## config.mk

```make
export PLATFORM = ihp-sg13g2
export DESIGN_NAME = fetch_unit
export DESIGN_NICKNAME = d
export VERILOG_FILES = /design/src/rtl/fetch_pkg.sv /design/src/rtl/fetch_stats.sv /design/src/rtl/fetch_unit.sv
export SDC_FILE = /design/constraint.sdc
export NUM_CORES = 1
export LEC_CHECK = 0
export BUFFER_PORTS_ARGS = -buffer_cell sg13g2_buf_2
export CAP_MARGIN = 30
export CORE_ASPECT_RATIO = 0.9
export CORE_MARGIN = 20
export CORE_UTILIZATION = 47
export CTS_BUF_LIST = sg13g2_buf_8
export CTS_CLUSTER_DIAMETER = 100
export DETAILED_ROUTE_END_ITERATION = 10
export GPL_ROUTABILITY_DRIVEN = 0
export GPL_TIMING_DRIVEN = 0
export PLACE_DENSITY = 0.8
export REMOVE_ABC_BUFFERS = 1
export SYNTH_ARGS = -nofsm -noshare
export SYNTH_HDL_FRONTEND = slang
export SYNTH_HIERARCHICAL = 1
export SYNTH_SLANG_ARGS = --single-unit
```

## constraint.sdc

```tcl
create_clock -name clk -period 2.83 [get_ports clk]
set_input_delay 0.4245 -clock clk [delete_from_list [all_inputs] [get_ports clk]]
set_output_delay 0.4245 -clock clk [all_outputs]
set_load 0.1 [all_outputs]
```

## src/rtl/fetch_pkg.sv

```systemverilog
// rtl/fetch_pkg.sv - shared widths, FSM states and fault cause encodings for the fetch unit
package fetch_pkg;

   localparam int XLEN    = 64;
   localparam int INSTR_W = 32;

   typedef enum logic [1:0] {
      ST_FETCH = 2'd0,
      ST_ISSUE = 2'd1,
      ST_FAULT = 2'd2
   } state_e;

   localparam logic [1:0] FC_NONE     = 2'b00;
   localparam logic [1:0] FC_MEM      = 2'b01;
   localparam logic [1:0] FC_MISALIGN = 2'b10;

endpackage

```

## src/rtl/fetch_stats.sv

```systemverilog
// rtl/fetch_stats.sv - saturating word-capture and decoder-stall counters
module fetch_stats (
   input  logic        clk,
   input  logic        rst,
   input  logic        i_fetch_inc,
   input  logic        i_stall_inc,
   output logic [31:0] o_fetch_cnt,
   output logic [31:0] o_stall_cnt
);

   logic [31:0] r_fetch_cnt;
   logic [31:0] r_stall_cnt;

   always_ff @(posedge clk or posedge rst) begin
      if (rst) begin
         r_fetch_cnt <= '0;
         r_stall_cnt <= '0;
      end else begin
         if (i_fetch_inc && (r_fetch_cnt != 32'hFFFF_FFFF))
            r_fetch_cnt <= r_fetch_cnt + 32'd1;
         if (i_stall_inc && (r_stall_cnt != 32'hFFFF_FFFF))
            r_stall_cnt <= r_stall_cnt + 32'd1;
      end
   end

   assign o_fetch_cnt = r_fetch_cnt;
   assign o_stall_cnt = r_stall_cnt;

endmodule

```

## src/rtl/fetch_unit.sv

```systemverilog
// rtl/fetch_unit.sv - RV instruction fetch: one 64-bit word read feeds two 32-bit issues
// Optional counters enabled by defining FETCH_STATS_EN.
module fetch_unit
   import fetch_pkg::*;
#(
   parameter logic [63:0] RESET_PC  = 64'h0,
   parameter int          BUS_WIDTH = 3
) (
   input  logic               clk,
   input  logic               rst,
   output logic [XLEN-1:0]    mem_addr,
   output logic               mem_rw,
   input  logic [XLEN-1:0]    mem_read,
   input  logic               mem_exception,
   input  logic               redirect_valid,
   input  logic [XLEN-1:0]    redirect_pc,
   output logic               instr_valid,
   input  logic               instr_ready,
   output logic [INSTR_W-1:0] instr,
   output logic [XLEN-1:0]    instr_pc,
   output logic               fault,
   output logic [1:0]         fault_cause
`ifdef FETCH_STATS_EN
   ,
   output logic [31:0]        fetch_cnt,
   output logic [31:0]        stall_cnt
`endif
);

   state_e          r_state;
   state_e          w_state_nxt;
   logic [XLEN-1:0] r_pc;
   logic [XLEN-1:0] w_pc_nxt;
   logic [XLEN-1:0] r_buf;
   logic [XLEN-1:0] w_buf_nxt;
   logic [1:0]      r_cause;
   logic [1:0]      w_cause_nxt;
   logic            w_issue;

   always_ff @(posedge clk or posedge rst) begin
      if (rst) begin
         r_state <= ST_FETCH;
         r_pc    <= RESET_PC;
         r_buf   <= '0;
         r_cause <= FC_NONE;
      end else begin
         r_state <= w_state_nxt;
         r_pc    <= w_pc_nxt;
         r_buf   <= w_buf_nxt;
         r_cause <= w_cause_nxt;
      end
   end

   // A redirect overrides everything, including an instruction being accepted this cycle.
   always_comb begin
      w_state_nxt = r_state;
      w_pc_nxt    = r_pc;
      w_buf_nxt   = r_buf;
      w_cause_nxt = r_cause;
      if (redirect_valid) begin
         w_pc_nxt  = redirect_pc;
         w_buf_nxt = '0;
         if (redirect_pc[1:0] != 2'b00) begin
            w_state_nxt = ST_FAULT;
            w_cause_nxt = FC_MISALIGN;
         end else begin
            w_state_nxt = ST_FETCH;
            w_cause_nxt = FC_NONE;
         end
      end else begin
         case (r_state)
            ST_FETCH: begin
               if (mem_exception) begin
                  w_state_nxt = ST_FAULT;
                  w_cause_nxt = FC_MEM;
               end else begin
                  w_buf_nxt   = mem_read;
                  w_state_nxt = ST_ISSUE;
               end
            end
            ST_ISSUE: begin
               if (instr_ready) begin
                  w_pc_nxt = r_pc + 64'd4;
                  // Leaving the high half means the buffered word is used up.
                  if (r_pc[2])
                     w_state_nxt = ST_FETCH;
               end
            end
            ST_FAULT: ;
            default:  w_state_nxt = ST_FETCH;
         endcase
      end
   end

   assign w_issue     = (r_state == ST_ISSUE);
   assign mem_addr    = r_pc & ~((64'd1 << BUS_WIDTH) - 64'd1);
   assign mem_rw      = 1'b0;
   assign instr_valid = w_issue;
   assign instr       = w_issue ? (r_pc[2] ? r_buf[63:32] : r_buf[31:0]) : '0;
   assign instr_pc    = w_issue ? r_pc : '0;
   assign fault       = (r_state == ST_FAULT);
   assign fault_cause = r_cause;

`ifdef FETCH_STATS_EN
   logic w_capture;
   logic w_stall;

   assign w_capture = (r_state == ST_FETCH) && !redirect_valid && !mem_exception;
   assign w_stall   = w_issue && !instr_ready;

   fetch_stats u_stats (
      .clk         (clk),
      .rst         (rst),
      .i_fetch_inc (w_capture),
      .i_stall_inc (w_stall),
      .o_fetch_cnt (fetch_cnt),
      .o_stall_cnt (stall_cnt)
   );
`else
`endif

endmodule

```

==> results of run 1 <==
==> cells in the mapped netlist, drive strengths merged <==
master | instances | area share (%)
inv | 72 | 3.0
tielo | 1 | 0.055
nand2b | 34 | 2.3
xnor2 | 26 | 2.9
and4 | 6 | 0.66
a21oi | 33 | 2.3
a21o | 1 | 0.096
nor3 | 12 | 0.88
nand2 | 107 | 5.9
or4 | 1 | 0.11
a22oi | 64 | 5.3
and2 | 68 | 4.7
nand3b | 2 | 0.19
and3 | 8 | 0.77
buf | 127 | 7.9
xor2 | 36 | 4.0
nand4 | 22 | 1.8
dfrbpq | 132 | 49
nand3 | 19 | 1.3
nor2 | 13 | 0.72
o21ai | 60 | 4.1
mux2 | 7 | 0.96
nor4 | 6 | 0.74
nor2b | 3 | 0.21
==> worst min-delay path, cell delays in order <==
cell     delay [ns]
buf_2          0.06
nand2_1        0.03
o21ai_1        0.04
==> where the power goes <==
| part | switching (W) | internal (W) |
|---|---|---|
| clock network | 0.000620 | 0.00127 |
| logic | 0.000564 | 0.000211 |
| registers | 0.0000893 | 0.00267 |
| total | 0.00127 | 0.00415 |
==> layout by cell type, fill, tap and decap left out, drive strengths merged, types with 7 or more instances in the layout <==
cell type    n
nand3       19
dfrbpq     132
a22oi       64
nor3        12
nand4       22
inv         76
xor2        36
a21oi       33
nand2      107
mux2         7
nor2        13
o21ai       60
and3         8
xnor2       26
buf        448
nand2b      34
and2        68
==> timing repair <==
action | 4_1_cts | 5_1_grt
endpoints found under the hold margin | 0 | 0
hold buffers | 0 | 0
setup buffers | 0 | 3
setup endpoints to repair | 0 | 8
==> logic make-up (layout without fill, tap and decap cells) <==
| logic type | count (synthesis) | in the layout | share of synthesized area (%) |
|---|---|---|---|
| simple gates | 301 | 301 | 20.4 |
| compound gates | 158 | 158 | 11.8 |
| buf+inv | 199 | 524 | 10.9 |
| xor+xnor | 62 | 62 | 6.84 |
| other cells | 1 | 4 | 0.0551 |
| mux | 7 | 7 | 0.965 |
| flops | 132 | 132 | 49.1 |
==> final timing paths <==
path / slack, ns / end / start / cells past startpoint
worst min register to register: 0.30 / fault_cause[1]$_DFFE_PP0P_ / fault_cause[1]$_DFFE_PP0P_ / 2
worst min-delay path: 0.28 / r_pc[37]$_DFFE_PP0P_ / redirect_pc[37] / 3
worst max register to register: 0.36 / r_pc[47]$_DFFE_PP0P_ / r_pc[2]$_DFFE_PP0P_ / 13
worst max-delay path: 0.36 / r_pc[47]$_DFFE_PP0P_ / r_pc[2]$_DFFE_PP0P_ / 13
min in group asynchronous: 0.63 / r_buf[63]$_DFFE_PP0P_ / rst / 4
max in group asynchronous: 1.53 / r_pc[40]$_DFFE_PP0P_ / rst / 6
==> metrics by stage <==
step	setup slack (ns)	TNS, ns
finish	0.362	0
global route	0.178	0
CTS	0.155	0
detailed placement	0.171	0
global placement	-1.08	-236.56
floorplan	-0.0581	-7.67
==> layout make-up <==
type,instances,area [µm²]
inverters,72,392
multi-input cells,528,5260
flip-flops and latches,132,6470
repair buffers,399,3430
tie cells,4,29.0
clock buffers,49,1160
clock inverters,4,21.8
fillers,1472,10500
==> registers in the layout, indices dropped and copies added (netlist names) <==
register     count
r_buf           64
r_state          2
fault_cause      2
r_pc            64
==> layer usage <==
| metal | global-route usage (%) | vias to the layer above | part of all wire, % |
|---|---|---|---|
| Metal1 | - | 3547 | - |
| Metal5 | 0 | - | 0 |
| Metal3 | 17.4 | 151 | 46 |
| Metal4 | 0.188 | 0 | 2.9 |
| Metal2 | 25.4 | 3157 | 51 |
==> results.json, run 1 <==
{
  "ys_types": 30,
  "drv_slew": 0,
  "critical_path.top_delay_family": "buffers and inverters",
  "grt_pass1_wl_um": 51200,
  "die_y_um": 199,
  "nets": 1319,
  "taps": 0,
  "slew_headroom_pct": 84.2,
  "dp_hpwl_um": 28000,
  "cts_sinks": 132,
  "tightest_slew_ns": 0.395,
  "dr.pass1.iters": 4,
  "layout-drive-gt1-share_pct": 29.3,
  "min_period_ns": 2.47,
  "skew_ns": 0.00746,
  "stdcell_count": 1188,
  "fp.dieW_um": 216,
  "post_dp_cell_area_mm2": 0.0156,
  "wl_metal4_um": 1010,
  "hold_viol": 0,
  "ir_drop_uv": 6070,
  "synth_area_per_cell_um2": 15.3,
  "dpl.cell_count": 1132,
  "path_buf_inv": 7,
  "power.total_w": 0.00542,
  "overflow": 0,
  "final_cell_area_mm2": 0.0168,
  "final_util_pct": 61.4,
  "required_ns": 3.00,
  "critPathLaunchType": "flip-flop",
  "path_cells": "buf_1 > buf_1 > nand4_1 > nor4_2 > buf_2 > and3_1 > buf_1 > buf_1 > buf_1 > buf_1 > nand4_1 > xor2_1 > o21ai_1",
  "whs_ns": 0.284,
  "htreeDepth": 5,
  "max-clock-path-buffers": 3,
  "rows": 41,
  "p_leak_nw": 762,
  "crit_type": "reg2reg",
  "cpMostUsedCell": "buf_1",
  "seq_area_frac_synth_pct": 49.1,
  "synth_cells": 860,
  "area_growth_pct": 27.3,
  "wl_metal2_um": 17700,
  "cts_resized": 0,
  "outcome": "finished, violations left",
  "routedWlPerCell_um": 29.2,
  "powerDensity_mw_per_mm2": 324,
  "fmax_ghz": 0.405,
  "clock_latency_ns": 0.30,
  "portBuffers": 293,
  "fin_crit_sh_pct": 87.2,
  "hold_path_class": "in2reg",
  "cts_tree": "done",
  "drv_fanout": 1,
  "grt_max_degree": 17,
  "crit_fanout": 8,
  "drt_first_iter_violations": 290,
  "vias_per_cell": 5.77,
  "rsz0062_at_grt": "no",
  "vias": 6855,
  "wl_metal3_um": 16100,
  "ys_warn_count": 3,
  "arrival_ns": 2.64,
  "die-area_mm2": 0.0430,
  "crit_path_max_incr_delay_ns": 0.22,
  "max-cap-violations": 0,
  "grt_usage_pct": 10.5,
  "violations": "fanout limit",
  "first_global_vias": 6985,
  "drcViolationCount": 0,
  "io_pins": 298,
  "antenna_cells": 0,
  "cts_buffers": 49,
  "ys_ff_latch": 132,
  "path_clk_slew_ns": 0.03,
  "core_area_mm2": 0.0273,
  "drt-total-wl_um": 34700,
  "setup_viol": 0,
  "ant_nets": 0,
  "syn_area_mm2": 0.0132,
  "root_buffer": "buf_8",
  "antenna_found_initial": 0,
  "start_util_pct": 48.2,
  "end_kind": "flip-flop",
  "slowest_stage": "dfrbpq_1"
}
Note: power is estimated with default switching activity, not from simulation.
==> inputs of run 2 (changes only) <==
CAP_MARGIN = 25   (was 30)
REMOVE_ABC_BUFFERS = unset   (was 1)
==> results.json, run 2 (synthesized netlist as in run 1, its figures left out) <==
{
  "slew_headroom_pct": 82.0,
  "ir_drop_uv": 2830,
  "cts_sinks": 132,
  "layout-drive-gt1-share_pct": 27.8,
  "drv_slew": 0,
  "tns_ns": 0,
  "core_area_mm2": 0.0273,
  "fin_crit_sh_pct": 84.5,
  "antenna_found_initial": 0,
  "required_ns": 2.41,
  "portBuffers": 293,
  "path_clk_slew_ns": 0.02,
  "drt_first_iter_violations": 434,
  "vias": 7294,
  "hold-path-cell-count": 3,
  "ant_nets": 0,
  "max-cap-violations": 0,
  "p_leak_nw": 723,
  "fp.dieW_um": 216,
  "hold_path.startpoint": "redirect_pc[59]",
  "violations": "fanout limit",
  "cts_tree": "done",
  "max-clock-path-buffers": 3,
  "postCtsSetupRepairBufs": 0,
  "layout_commonest_cell": "buf_2",
  "cts_hold_buf": 0,
  "hold_viol": 0,
  "skew_ns": 0.00718,
  "grt_pass1_wl_um": 56000,
  "layout_common_cells": "buf_2, buf_1, dfrbpq_1, nand2_1, inv_1",
  "die-area_mm2": 0.0430,
  "r2r_cells": 9,
  "cts_resized": 0,
  "cpMostUsedCell": "buf_1",
  "drt-total-wl_um": 37900,
  "path_cells": "buf_2 > nand2b_1 > buf_1 > buf_1 > inv_1 > buf_1 > buf_1 > buf_1 > and2_1 > buf_2",
  "outcome": "finished, violations left",
  "dp_hpwl_um": 30800,
  "end_kind": "primary output",
  "clock_latency_ns": 0.30,
  "path_depth": 10,
  "first_global_vias": 7477,
  "critPathLaunchType": "flip-flop",
  "path_buf_inv": 8,
  "antenna_cells": 0,
  "root_buffer": "buf_8",
  "area_growth_pct": 33.3,
  "crit_fanout": 8,
  "critPathLaunch": "r_state[1]$_DFFE_PP0P_",
  "r2r_start": "r_pc[5]$_DFFE_PP0P_",
  "io_pins": 298,
  "cts_buffers": 49,
  "grt_usage_pct": 11.5,
  "arrival_ns": 1.97,
  "die_y_um": 199,
  "dpl.cell_count": 1229,
  "min_period_ns": 2.39,
  "nets": 1413,
  "vias_per_cell": 5.69,
  "stdcell_count": 1282,
  "hold_path_class": "in2reg",
  "reg_top3": "r_buf (64), r_pc (64)",
  "overflow": 0,
  "drv_fanout": 1,
  "setup_viol": 0,
  "slowest_stage": "buf_1",
  "grt_max_degree": 17,
  "taps": 0,
  "crit_path_max_incr_delay_ns": 0.22,
  "drcViolationCount": 0,
  "htreeDepth": 5,
  "dr.pass1.iters": 4,
  "rows": 41,
  "rsz0062_at_grt": "no",
  "crit_type": "reg2out",
  "powerDensity_mw_per_mm2": 312,
  "tightest_slew_ns": 0.450,
  "routedWlPerCell_um": 29.5,
  "fmax_ghz": 0.418,
  "start_util_pct": 48.2,
  "critical_path.top_delay_family": "buffers and inverters"
}
==> run 2: changes by cell type in the layout (fill, tap and decap cells not counted) <==
cell	delta
inv_1	-1
buf_16	+2
buf_1	+86
buf_8	+2
inv_2	+1
buf_2	+4
==> run 2: routing by layer <==
layer / vias to the layer above / GRT usage [%] / routed length, µm
Metal1: 3727 / - / -
Metal2: 3393 / 28.0 / 19300
Metal3: 172 / 18.9 / 17300
Metal4: 2 / 0.345 / 1220
Metal5: - / 0 / 8
==> run 2: layout make-up <==
| cell class | instances | area [µm²] |
|---|---|---|
| fillers | 1422 | 9750 |
| flip-flops and latches | 132 | 6470 |
| multi-input cells | 528 | 5260 |
| repair buffers | 366 | 3190 |
| clock buffers | 49 | 1160 |
| plain buffers | 127 | 1040 |
| inverters | 72 | 394 |
| tie cells | 4 | 29.0 |
| clock inverters | 4 | 21.8 |
==> run 2: final timing paths <==
| kind | end | slack, ns |
|---|---|---|
| setup / recovery | instr_pc[4] | 0.44 |
| hold / removal | r_pc[59]$_DFFE_PP0P_ | 0.28 |
| setup reg to reg | r_pc[45]$_DFFE_PP0P_ | 0.78 |
| hold reg to reg | fault_cause[1]$_DFFE_PP0P_ | 0.31 |
| max in group asynchronous | r_buf[33]$_DFFE_PP0P_ | 1.55 |
| min in group asynchronous | r_pc[62]$_DFFE_PP0P_ | 0.65 |
==> run 2: report_power, final <==
part | switching [W] | total, W | internal, W
sequential | 0.0000841 | 0.00276 | 0.00267
clock | 0.000620 | 0.00189 | 0.00127
combinational | 0.000594 | 0.000836 | 0.000243
total | 0.00130 | 0.00548 | 0.00418
==> run 2: worst reg2reg max path, stage delays in order, from the launching register on <==
cell      delay (ns)
dfrbpq_1        0.26
nand4_1         0.25
nor4_2          0.42
and3_1          0.23
buf_8           0.09
buf_16          0.07
buf_1           0.19
nand4_1         0.17
xnor2_1         0.13
mux2_1          0.12
==> run 2: through the flow <==
step | area (µm²) | total power, W | util, % | setup slack (ns) | hold slack, ns
finish | 17600 | 0.00548 | 64.3 | 0.440 | 0.285
global placement | 15800 | 0.00357 | 58.1 | 0.481 | 0.290
detailed placement | 16400 | 0.00361 | 60.0 | 0.630 | 0.300
global route | 17600 | 0.00565 | 64.3 | 0.184 | 0.255
floorplan | 13200 | 0.00335 | - | 0.970 | 0.292
CTS | 17600 | 0.00549 | 64.3 | 0.337 | 0.266
==> inputs of run 3 (changes only) <==
ABC_AREA = 1   (was unset)
CORE_UTILIZATION = 53   (was 47)
PLACE_DENSITY = 0.84   (was 0.8)
clock period = 2.5 ns   (was 2.83 ns; I/O delays follow)
==> results.json, run 3 <==
{
  "final_cell_area_mm2": 0.0192,
  "seq_area_frac_synth_pct": 46.3,
  "min_period_ns": 2.61,
  "violations": "fanout limit, setup timing",
  "die_y_um": 194,
  "slew_headroom_pct": 88.9,
  "routedWlPerCell_um": 28.1,
  "overflow": 0,
  "fin_crit_sh_pct": 104,
  "outcome": "finished, violations left",
  "drcViolationCount": 0,
  "p_leak_nw": 541,
  "synth_area_per_cell_um2": 13.0,
  "ys_warn_count": 3,
  "rows": 40,
  "grt_max_degree": 17,
  "critPathLaunchType": "flip-flop",
  "fp.dieW_um": 211,
  "ys_ff_latch": 132,
  "rsz0062_at_grt": "yes",
  "required_ns": 2.68,
  "clock_latency_ns": 0.31,
  "io_pins": 298,
  "power.total_w": 0.00650,
  "end_kind": "flip-flop",
  "slowest_stage": "nand4_1",
  "multi_input_area_mm2": 0.00568,
  "dpl.cell_count": 1443,
  "grt_usage_pct": 14.0,
  "ys.flop_type": "dfrbpq_1",
  "cts_buffers": 49,
  "ant_nets": 0,
  "dr.pass1.iters": 5,
  "start_util_pct": 54.0,
  "vias": 9288,
  "path_buf_inv": 5,
  "crit_path_max_incr_delay_ns": 0.25,
  "crit_fanout": 4,
  "yosysMostFrequentCell": "inv_1",
  "synth_top_area_cell": "dfrbpq_1",
  "antenna_cells": 0,
  "synth_common_cells": "inv_1, nand2_1, o21ai_1",
  "skew_ns": 0.00681,
  "arrival_ns": 2.79,
  "taps": 0,
  "die-area_mm2": 0.0409,
  "first_global_vias": 8775,
  "cts_hold_buf": 0,
  "ys_types": 25,
  "grt_pass1_wl_um": 64200,
  "max-clock-path-buffers": 3,
  "fill_cells": 1252,
  "tightest_slew_ns": 0.279,
  "dp_hpwl_um": 34100,
  "root_buffer": "buf_8",
  "ir_drop_uv": 9070,
  "area_growth_pct": 37.4,
  "htreeDepth": 5,
  "post_dp_cell_area_mm2": 0.0172,
  "layout_commonest_cell": "buf_2",
  "stdcell_count": 1592,
  "cts_sinks": 132,
  "synth_cells": 1074,
  "max-cap-violations": 0,
  "yosys-top-cells-area": "dfrbpq_1, o21ai_1, nand2_1, inv_1, buf_1",
  "regArea_mm2": 0.00647,
  "cpMostUsedCell": "nor3_2",
  "fmax_ghz": 0.383,
  "whs_ns": 0.239,
  "drv_slew": 0,
  "powerDensity_mw_per_mm2": 339,
  "antenna_found_initial": 0,
  "portBuffers": 292,
  "cts_tree": "done",
  "critical_path.top_delay_family": "simple AND/OR/NAND/NOR gates",
  "nets": 1723,
  "syn_area_mm2": 0.0140,
  "vias_per_cell": 5.83,
  "netlist.area_leader.share_pct": 46.3,
  "path_clk_slew_ns": 0.03,
  "setup_viol": 5,
  "layout_common_cells": "buf_2, buf_1, inv_1, nand2_1, o21ai_1",
  "layout-drive-gt1-share_pct": 24.6,
  "drt_first_iter_violations": 696,
  "drt-total-wl_um": 44700,
  "tns_ns": -0.314,
  "drv_fanout": 1,
  "hold_viol": 0,
  "core_area_mm2": 0.0258,
  "path_cells": "buf_8 > inv_8 > nor3_2 > nand4_1 > buf_1 > nor3_2 > nand4_1 > buf_2 > nor3_2 > nand2_2 > nor3_2 > nand4_1 > nor2_2 > nand3_1 > nor3_2 > buf_1 > nor2_1 > o21ai_1 > nand3_1",
  "setup_ws_ns": -0.110,
  "crit_type": "reg2reg",
  "hold_path_class": "in2reg",
  "reg_top3": "r_buf (64), r_pc (64)"
}
run 3: worst paths after layout:
| path | start | endpoint | slack (ns) | cells past startpoint |
|---|---|---|---|---|
| worst min register to register | r_buf[50]$_DFFE_PP0P_ | r_buf[50]$_DFFE_PP0P_ | 0.29 | 2 |
| max in group asynchronous | rst | r_buf[43]$_DFFE_PP0P_ | 1.42 | 5 |
| worst min-delay path | mem_read[12] | r_buf[12]$_DFFE_PP0P_ | 0.24 | 3 |
| worst max register to register | r_pc[4]$_DFFE_PP0P_ | r_pc[42]$_DFFE_PP0P_ | -0.11 | 19 |
| min in group asynchronous | rst | r_state[1]$_DFFE_PP0P_ | 0.40 | 3 |
| worst max-delay path | r_pc[4]$_DFFE_PP0P_ | r_pc[42]$_DFFE_PP0P_ | -0.11 | 19 |
run 3: cell type report:
class                      instances  share of cell area, %
clock buffer                      49                   6.02
tie                                4                  0.151
multi-input combinational        636                   29.6
inverter                         183                   5.28
sequential                       132                   33.7
timing repair buffer             462                   20.4
clock inverter                     4                  0.113
buffer                           122                   4.69
run 3: per-stage QoR:
| step | worst slack (ns) | utilization [%] |
|---|---|---|
| after floorplan | 0.231 | - |
| after global placement | -0.356 | 64.4 |
| after detailed placement | -0.443 | 66.5 |
| after CTS | -0.0574 | 73.4 |
| after global routing | -0.221 | 74.3 |
| final | -0.110 | 74.3 |
run 3: logic make-up (layout without fill, tap and decap cells):
group                     count (synthesis)  in the layout  share of synthesized area (%)
and+or+nand+nor                         382            382                           22.3
xor gates and xnor gates                 20             20                           2.08
DFF                                     132            132                           46.3
other                                     1              4                         0.0520
AOI/OAI and AO/OA                       234            234                           15.7
buffers and inverters                   305            820                           13.6
run 3: tightest hold or removal path, delay by kind of cell:
family                 cells  cell delay (ns)
AOI/OAI and AO/OA          1             0.05
buffers and inverters      2             0.09
run 3: per-layer routing:
| metal | routed length, µm | share of wire (%) | global-route usage, % | vias to the layer above |
|---|---|---|---|---|
| Metal5 | 126 | 0.28 | 0 | - |
| Metal4 | 3870 | 8.6 | 1.13 | 14 |
| Metal3 | 19300 | 43 | 21.9 | 496 |
| Metal2 | 21400 | 48 | 35.0 | 4282 |
| Metal1 | - | - | - | 4496 |
run 3: timing repair:
item / CTS / global route
setup endpoints to repair: 25 / 36
resized for setup: 12 / 22
pin swaps: 22 / 34
setup buffers: 79 / 30
run 3: where the power goes:
part / internal, W / total [W] / switching [W]
combinational: 0.000301 / 0.00117 / 0.000872
clock: 0.00144 / 0.00218 / 0.000739
sequential: 0.00305 / 0.00315 / 0.0000975
total: 0.00479 / 0.00650 / 0.00171
